<file path="src/rtl/alu_operand_collector.sv">
// Operand collector ahead of the ALU core: gathers OPA/OPB (together or split), bounds the
// wait for the missing half, and presents one operation on a valid/ready port.
// Optional macro ALU_CMD_MISMATCH_CHECK_EN: drop split operations whose CMD/MODE changed.
module alu_operand_collector #(
    parameter int unsigned OP_WIDTH  = 8,
    parameter int unsigned CMD_WIDTH = 4,
    parameter int unsigned TIMEOUT   = 16
) (
    input  logic                 CLK,
    input  logic                 RST,
    input  logic                 CE,
    input  logic [1:0]           INP_VALID,
    input  logic [OP_WIDTH-1:0]  OPA,
    input  logic [OP_WIDTH-1:0]  OPB,
    input  logic [CMD_WIDTH-1:0] CMD,
    input  logic                 MODE,
    input  logic                 CIN,
    output logic                 IN_READY,
    output logic                 OUT_VALID,
    input  logic                 OUT_READY,
    output logic [OP_WIDTH-1:0]  OUT_OPA,
    output logic [OP_WIDTH-1:0]  OUT_OPB,
    output logic [CMD_WIDTH-1:0] OUT_CMD,
    output logic                 OUT_MODE,
    output logic                 OUT_CIN,
    output logic                 ERR_TIMEOUT,
    output logic                 ERR_MISMATCH
);

    localparam int unsigned CntW = $clog2(TIMEOUT + 1);
    localparam logic [CntW-1:0] TimeoutC = CntW'(TIMEOUT);

    typedef enum logic [1:0] {StIdle, StWaitA, StWaitB, StHold} state_e;

    state_e                 r_state, w_state_nxt;
    logic [CntW-1:0]        r_cnt, w_cnt_nxt, w_cnt_inc;
    logic [OP_WIDTH-1:0]    r_opa, w_opa_nxt;
    logic [OP_WIDTH-1:0]    r_opb, w_opb_nxt;
    logic [CMD_WIDTH-1:0]   r_cmd, w_cmd_nxt;
    logic                   r_mode, w_mode_nxt;
    logic                   r_cin, w_cin_nxt;
    logic                   r_err_to, w_err_to_nxt;
    logic                   w_err_mm_nxt;
    logic                   w_mismatch;
    logic                   w_done;

    assign IN_READY  = (r_state != StHold) || OUT_READY;
    assign OUT_VALID = (r_state == StHold);
    assign OUT_OPA   = r_opa;
    assign OUT_OPB   = r_opb;
    assign OUT_CMD   = r_cmd;
    assign OUT_MODE  = r_mode;
    assign OUT_CIN   = r_cin;
    assign ERR_TIMEOUT = r_err_to;

    assign w_cnt_inc = (r_cnt == TimeoutC) ? r_cnt : r_cnt + CntW'(1);

`ifdef ALU_CMD_MISMATCH_CHECK_EN
    // r_cmd/r_mode carry the first half's control while waiting.
    assign w_mismatch = (CMD != r_cmd) || (MODE != r_mode);

    logic r_err_mm;
    always_ff @(posedge CLK) begin
        if (RST) r_err_mm <= 1'b0;
        else     r_err_mm <= w_err_mm_nxt;
    end
    assign ERR_MISMATCH = r_err_mm;
`else
    assign w_mismatch   = 1'b0;
    assign ERR_MISMATCH = 1'b0;
`endif

    always_comb begin
        w_state_nxt  = r_state;
        w_cnt_nxt    = r_cnt;
        w_opa_nxt    = r_opa;
        w_opb_nxt    = r_opb;
        w_cmd_nxt    = r_cmd;
        w_mode_nxt   = r_mode;
        w_cin_nxt    = r_cin;
        w_err_to_nxt = 1'b0;
        w_err_mm_nxt = 1'b0;
        w_done       = 1'b0;
        // CE low freezes everything; only the error pulses fall back to 0.
        if (CE) begin
            unique case (r_state)
                StIdle, StHold: begin
                    if (IN_READY) begin
                        w_state_nxt = StIdle;
                        w_cnt_nxt   = '0;
                        case (INP_VALID)
                            2'b11: begin
                                w_opa_nxt   = OPA;
                                w_opb_nxt   = OPB;
                                w_cmd_nxt   = CMD;
                                w_mode_nxt  = MODE;
                                w_cin_nxt   = CIN;
                                w_state_nxt = StHold;
                            end
                            2'b01: begin
                                w_opa_nxt   = OPA;
                                w_state_nxt = StWaitB;
`ifdef ALU_CMD_MISMATCH_CHECK_EN
                                w_cmd_nxt   = CMD;
                                w_mode_nxt  = MODE;
`endif
                            end
                            2'b10: begin
                                w_opb_nxt   = OPB;
                                w_state_nxt = StWaitA;
`ifdef ALU_CMD_MISMATCH_CHECK_EN
                                w_cmd_nxt   = CMD;
                                w_mode_nxt  = MODE;
`endif
                            end
                            default: ;
                        endcase
                    end
                end
                StWaitA, StWaitB: begin
                    w_done = (r_state == StWaitA) ? INP_VALID[0] : INP_VALID[1];
                    if (w_done && w_mismatch) begin
                        w_err_mm_nxt = 1'b1;
                        w_state_nxt  = StIdle;
                        w_cnt_nxt    = '0;
                        w_opa_nxt    = '0;
                        w_opb_nxt    = '0;
                    end else if (w_done) begin
                        if (INP_VALID[0]) w_opa_nxt = OPA;
                        if (INP_VALID[1]) w_opb_nxt = OPB;
                        w_cmd_nxt   = CMD;
                        w_mode_nxt  = MODE;
                        w_cin_nxt   = CIN;
                        w_cnt_nxt   = '0;
                        w_state_nxt = StHold;
                    end else if (w_cnt_inc == TimeoutC) begin
                        w_err_to_nxt = 1'b1;
                        w_state_nxt  = StIdle;
                        w_cnt_nxt    = '0;
                        w_opa_nxt    = '0;
                        w_opb_nxt    = '0;
                    end else begin
                        w_cnt_nxt = w_cnt_inc;
                    end
                end
            endcase
        end
    end

    always_ff @(posedge CLK) begin
        if (RST) begin
            r_state  <= StIdle;
            r_cnt    <= '0;
            r_opa    <= '0;
            r_opb    <= '0;
            r_cmd    <= '0;
            r_mode   <= 1'b0;
            r_cin    <= 1'b0;
            r_err_to <= 1'b0;
        end else begin
            r_state  <= w_state_nxt;
            r_cnt    <= w_cnt_nxt;
            r_opa    <= w_opa_nxt;
            r_opb    <= w_opb_nxt;
            r_cmd    <= w_cmd_nxt;
            r_mode   <= w_mode_nxt;
            r_cin    <= w_cin_nxt;
            r_err_to <= w_err_to_nxt;
        end
    end

endmodule

</file>
<file path="config.mk">
export PLATFORM = ihp-sg13g2
export DESIGN_NAME = alu_operand_collector
export DESIGN_NICKNAME = d
export VERILOG_FILES = /design/src/rtl/alu_operand_collector.sv
export SDC_FILE = /design/constraint.sdc
export NUM_CORES = 1
export LEC_CHECK = 0
export BUFFER_PORTS_ARGS = -buffer_cell sg13g2_buf_2
export CAP_MARGIN = 40
export CORE_MARGIN = 18
export CORE_UTILIZATION = 53
export DETAILED_ROUTE_END_ITERATION = 10
export GPL_TIMING_DRIVEN = 0
export HOLD_SLACK_MARGIN = 0.1
export PLACE_DENSITY_LB_ADDON = 0.15
export RECOVER_POWER = 25
export SKIP_CTS_REPAIR_TIMING = 1
export SLEW_MARGIN = 40
export SYNTH_ARGS = -nofsm -noshare
export SYNTH_HDL_FRONTEND = slang
export SYNTH_SLANG_ARGS = --single-unit
</file>
<file path="constraint.sdc">
create_clock -name CLK -period 1.33 [get_ports CLK]
set_input_delay 0.0665 -clock CLK [delete_from_list [all_inputs] [get_ports CLK]]
set_output_delay 0.0665 -clock CLK [all_outputs]
set_load 0.01 [all_outputs]
</file>
==> flow_summary.ini, run 1 <==
[floorplan]
core_region_area_um2 = 6550
fp.dieW_um = 119
chipHeight_um = 119
std_cell_rows = 21
initial_core_util_pct = 55.5
taps = 0
top_level_ports = 54
die_area_um2 = 14100

[sta]
slew_headroom_pct = 86.5
finalWorstPathRequiredPeriod_ns = 1.26
timing.fmax_mhz = 795
hold_ws_ns = 0.0929
fanout_violations = 0
number_of_slew_limit_violations_in_the_final_report = 0
final.setup.tns_ns = 0
finalHoldViolations = 0
grt_setup_unrepaired = false
tightest_slew_ns = 0.338
finalWorstSetupSlack_ns = 0.0723
clock_skew_ns = 0.00620
post-route-period-util_pct = 94.6
report.final.setup_viol = 0

[layout]
area_occupied_by_multi_input_gates_um2 = 1730
syn2layout_area_growth_pct = 36.8
final_layout_size_suffix_gt1_share_pct = 20.2
n_antenna_cell = 0
final_util_pct = 75.9
design.final.nets = 415
fin_area_um2 = 4970
ff_latch_area_um2 = 1480
n_fill_cell = 328

[synthesis]
syn-cell-area_um2 = 3640
main_combinational_cell_family_by_area_after_synthesis = simple AND/OR/NAND/NOR gates
yosys_warnings = 1
synth.yosys.seq_area_share_pct = 40.4
synthCells = 249
post_synthesis_register_bit_count = 30
netlist-cell-type-count = 30
synth-compound-area-share_pct = 14.0
yosys.area_share.simple_pct = 33.4
dominantRegCellSynth = dfrbpq_1
post_synth_mux_area_share_pct = 0
syn_avg_cell_area_um2 = 14.6
yosys.area_share.xor_xnor_pct = 0

[worst_setup_path]
timing.critical_path.from_type = flip-flop
critPathKind = flip-flop to flip-flop
crit_fanout = 8
critical_path.endpoint_type = flip-flop
timing.critical_path.arrival_ns = 1.35
wp_data_required_ns = 1.42

[drt]
wl_per_cell_um = 22.7
num_vias = 2252
detail_route.drc_violations = 0
drt-total-wl_mm = 8.80
number_of_nets_with_antenna_violations_after_routing = 0
route.metal3.wl_mm = 3.80
metal4_length_um = 356
route.detailed.vias_per_inst = 5.82
drt-initial-drc-count = 119
wl_metal2_mm = 4.64
drt_first_pass_iters = 4

[cts]
cts-buffers-inserted = 9
ctsLongestPathBuffers = 2
cts.sink_count = 30
clk_pin_slew_ns = 0.04
clock_tree.root_cell = buf_4
cts_tree = done
clock_latency_ns = 0.22
cts_htree_levels = 3

[global_routing]
track_usage_pct = 8.45
grt_first_pass_wirelength_mm = 13.3
grt_antenna_before_repair = 0
grt_max_degree = 9
grt_pass1_vias = 2206
gr-total-overflow = 0

[flow_run]
max_cap_viol_count = 0

[placed_design]
dp_worst_setup_slack_ns = -0.0743
routabilityCongestion = 0.494
dpl_cell_area_um2 = 4460
count_of_buffers_from_port_buffering = 51
dp.final_hpwl_mm = 6.47

[pwr]
power.ir.vdd_worst_v = 0.00349
power-per-cell-area_nw_per_um2 = 435
power_leakage_nw = 126

[status]
run_status = complete, no violations

[hold_path]
worstHoldPathType = input pin to flip-flop
## kinds of logic (layout without fill, tap and decap cells)
| logic type | count (synthesis) | count (layout) |
|---|---|---|
| buf+inv | 47 | 156 |
| other cells | 2 | 31 |
| flops | 30 | 30 |
| simple gates | 122 | 122 |
| compound gates | 48 | 48 |
## cell usage after synthesis (all sizes together) (5+ instances only)
cell type	count	area, µm²
inv	21	114
nor3	17	154
nor2	19	138
a21oi	10	90.7
nand3b	18	229
a21o	5	63.5
nand4	18	196
a22oi	19	206
buf	26	312
nand3	23	209
dfrbpq	30	1470
nor2b	6	58.1
o21ai	10	90.7
## final cells by class
| type | instances | share of cell area [%] |
|---|---|---|
| multi-input combinational | 170 | 34.7 |
| sequential | 30 | 29.7 |
| timing repair buffer | 98 | 19.7 |
| buffer | 26 | 6.28 |
| tie | 31 | 4.52 |
| clock buffer | 9 | 2.63 |
| inverter | 21 | 2.30 |
| clock inverter | 2 | 0.219 |
## where the power goes
part	switching [mW]	internal [mW]
clock network	0.224	0.251
registers	0.0198	1.30
logic	0.190	0.183
total	0.434	1.73
## worst max-delay path, stage by stage (launching register included)
cell and delay, ns:
dfrbpq_1 0.22, and3_2 0.14, a22oi_1 0.10, buf_4 0.13, buf_2 0.14, buf_8 0.10
buf_2 0.12, nand3b_1 0.11, nand3_1 0.07
## per-stage QoR
stage | instances | power, mW
6_report | 387 | 2.16
5_1_grt | 387 | 2.26
4_1_cts | 361 | 2.14
3_5_place_dp | 350 | 1.66
3_3_place_gp | 329 | 1.64
2_1_floorplan | 278 | 1.53
## placed cells by master, fill, tap and decap left out, types with 5 or more instances in the layout
cell	instances
nand3b_1	18
nand4_1	18
nand3_1	23
a21o_1	5
o21ai_1	10
dlygate4sd3_1	21
buf_4	15
tiehi	30
dfrbpq_1	27
nor2_1	19
nor3_1	17
a22oi_1	19
inv_1	23
buf_1	42
buf_2	51
a21oi_1	10
nor2b_1	5
## routing by layer
| layer | part of all wire (%) | global-route usage [%] | vias up |
|---|---|---|---|
| Metal1 | - | - | 1161 |
| Metal2 | 53 | 21.2 | 1017 |
| Metal3 | 43 | 13.4 | 72 |
| Metal4 | 4.0 | 0.101 | 2 |
| Metal5 | 0.023 | 0 | - |
## worst paths after layout
| path | end | slack (ns) | cells after the start | start |
|---|---|---|---|---|
| worst max-delay path | OUT_OPB[5] | 0.07 | 8 | r_cnt[1] |
| worst min-delay path | OUT_OPB[5] | 0.09 | 3 | OPB[5] |
| worst max register to register | OUT_OPB[5] | 0.07 | 8 | r_cnt[1] |
| worst min register to register | OUT_CMD[2] | 0.30 | 2 | OUT_CMD[2] |
## registers in the layout (all words and copies together), names as in the netlist
name,count
r_cnt,5
OUT_CIN,1
OUT_OPA,8
OUT_CMD,4
OUT_OPB,8
ERR_TIMEOUT,1
r_state,2
OUT_MODE,1
(Power assumes the default switching activity.)
==> inputs of run 2 (changes only) <==
- CELL_PAD_IN_SITES_DETAIL_PLACEMENT: unset -> 1
- CELL_PAD_IN_SITES_GLOBAL_PLACEMENT: unset -> 1
- CORE_UTILIZATION: 53 -> 42
- PLACE_DENSITY: unset -> 0.81
- PLACE_DENSITY_LB_ADDON: 0.15 -> unset
==> run 2 against run 1 <==
- design area up 0.36%
- maximum frequency about the same
- global-route usage down 0.36 points
- register-to-register slack about the same
- clock power up 4%
- die area up 18%
- critical path type unchanged
- sequential power about the same
- setup slack worse by 0.0012 ns
- count of clock-buffer cells in the layout unchanged
- sequential cell count unchanged
- clock skew down 0.0010 ns
- power up 1.2%
==> flow_summary.ini, run 2 (synthesis gave the netlist of run 1 again) <==
[status]
run_status = complete, no violations

[cts]
cts_tree = done
cts_htree_levels = 3
ctsLongestPathBuffers = 2
cts-buffers-inserted = 9
clk_pin_slew_ns = 0.04
clock_tree.root_cell = buf_4
clock_latency_ns = 0.23
cts.sink_count = 30

[drt]
number_of_nets_with_antenna_violations_after_routing = 0
detail_route.drc_violations = 0
route.detailed.vias_per_inst = 5.84
drt-initial-drc-count = 132
num_vias = 2260
drt-total-wl_mm = 9.91
drt_first_pass_iters = 4
wl_per_cell_um = 25.6

[sta]
slew_headroom_pct = 86.0
finalWorstSetupSlack_ns = 0.0712
tightest_slew_ns = 0.351
fanout_violations = 0
timing.fmax_mhz = 794
number_of_slew_limit_violations_in_the_final_report = 0
hold_ws_ns = 0.111
finalHoldViolations = 0
finalWorstPathRequiredPeriod_ns = 1.26
post-route-period-util_pct = 94.6
clock_skew_ns = 0.00520
report.final.setup_viol = 0
final.setup.tns_ns = 0

[global_routing]
grt_max_degree = 9
grt_first_pass_wirelength_mm = 14.5
track_usage_pct = 8.09
grt_pass1_vias = 2278
gr-total-overflow = 0
grt_antenna_before_repair = 0

[pwr]
power_leakage_nw = 203
post-layout-total-power_mw = 2.19
power-per-cell-area_nw_per_um2 = 439
power.ir.vdd_worst_v = 0.00326

[flow_run]
max_cap_viol_count = 0

[layout]
design.final.nets = 415
final_cell_mix = 50 x buf_2, 41 x buf_1, 30 x tiehi
n_fill_cell = 609
fin_area_um2 = 4990
instances_no_fill = 387
final_layout_size_suffix_gt1_share_pct = 20.7
area_occupied_by_multi_input_gates_um2 = 1730
n_antenna_cell = 0
ff_latch_area_um2 = 1480
final_util_pct = 59.4
mostFrequentLayoutCell = buf_2
syn2layout_area_growth_pct = 37.3

[hold_path]
hold_path.startpoint = INP_VALID[0]
worstHoldPathType = input pin to flip-flop

[floorplan]
chipHeight_um = 129
fp.dieW_um = 129
core_region_area_um2 = 8400
std_cell_rows = 24
die_area_um2 = 16700
initial_core_util_pct = 43.3
taps = 0
top_level_ports = 54

[placed_design]
placed_cells_incl_taps = 350
routabilityCongestion = 0.496
dp_worst_setup_slack_ns = -0.128
dp.final_hpwl_mm = 7.42
dpl_cell_area_um2 = 4460
count_of_buffers_from_port_buffering = 51

[worst_setup_path]
critPathKind = flip-flop to flip-flop
launch_point_of_the_worst_path = r_cnt[3]
timing.critical_path.from_type = flip-flop
timing.critical_path.arrival_ns = 1.35
r2r_start = r_cnt[3]
crit_fanout = 8
wp_data_required_ns = 1.43
critical_path.endpoint_type = flip-flop
[run 2: critical path, stage by stage, from the launching register on]
cell and delay [ns]:
dfrbpq_2 0.21, nor4_2 0.20, a22oi_1 0.12, buf_4 0.10, buf_2 0.13, buf_8 0.10, buf_2 0.12, nand3b_1 0.06
nand3_1 0.09
[run 2: area by class of cell]
type / instances / share of cell area, %
multi-input cells: 170 / 34.6
flip-flops and latches: 30 / 29.6
repair buffers: 98 / 19.9
plain buffers: 26 / 6.25
tie cells: 31 / 4.51
clock buffers: 9 / 2.62
inverters: 21 / 2.29
clock inverters: 2 / 0.218
[run 2: layer usage]
| layer | vias up | routed length (µm) | track usage, % |
|---|---|---|---|
| Metal5 | - | 0 | 0 |
| Metal4 | 0 | 144 | 0 |
| Metal3 | 31 | 4230 | 12.4 |
| Metal2 | 1065 | 5530 | 21.0 |
| Metal1 | 1164 | - | - |
[run 2: worst paths after layout]
path / end / slack, ns / cells after the start
setup / recovery: OUT_OPA[1] / 0.07 / 8
hold reg to reg: OUT_CIN / 0.30 / 2
setup reg to reg: OUT_OPA[1] / 0.07 / 8
hold / removal: r_state[0] / 0.11 / 4
[run 2: power by group]
part,switching [mW],internal [mW]
sequential,0.0207,1.30
clock,0.240,0.252
combinational,0.197,0.185
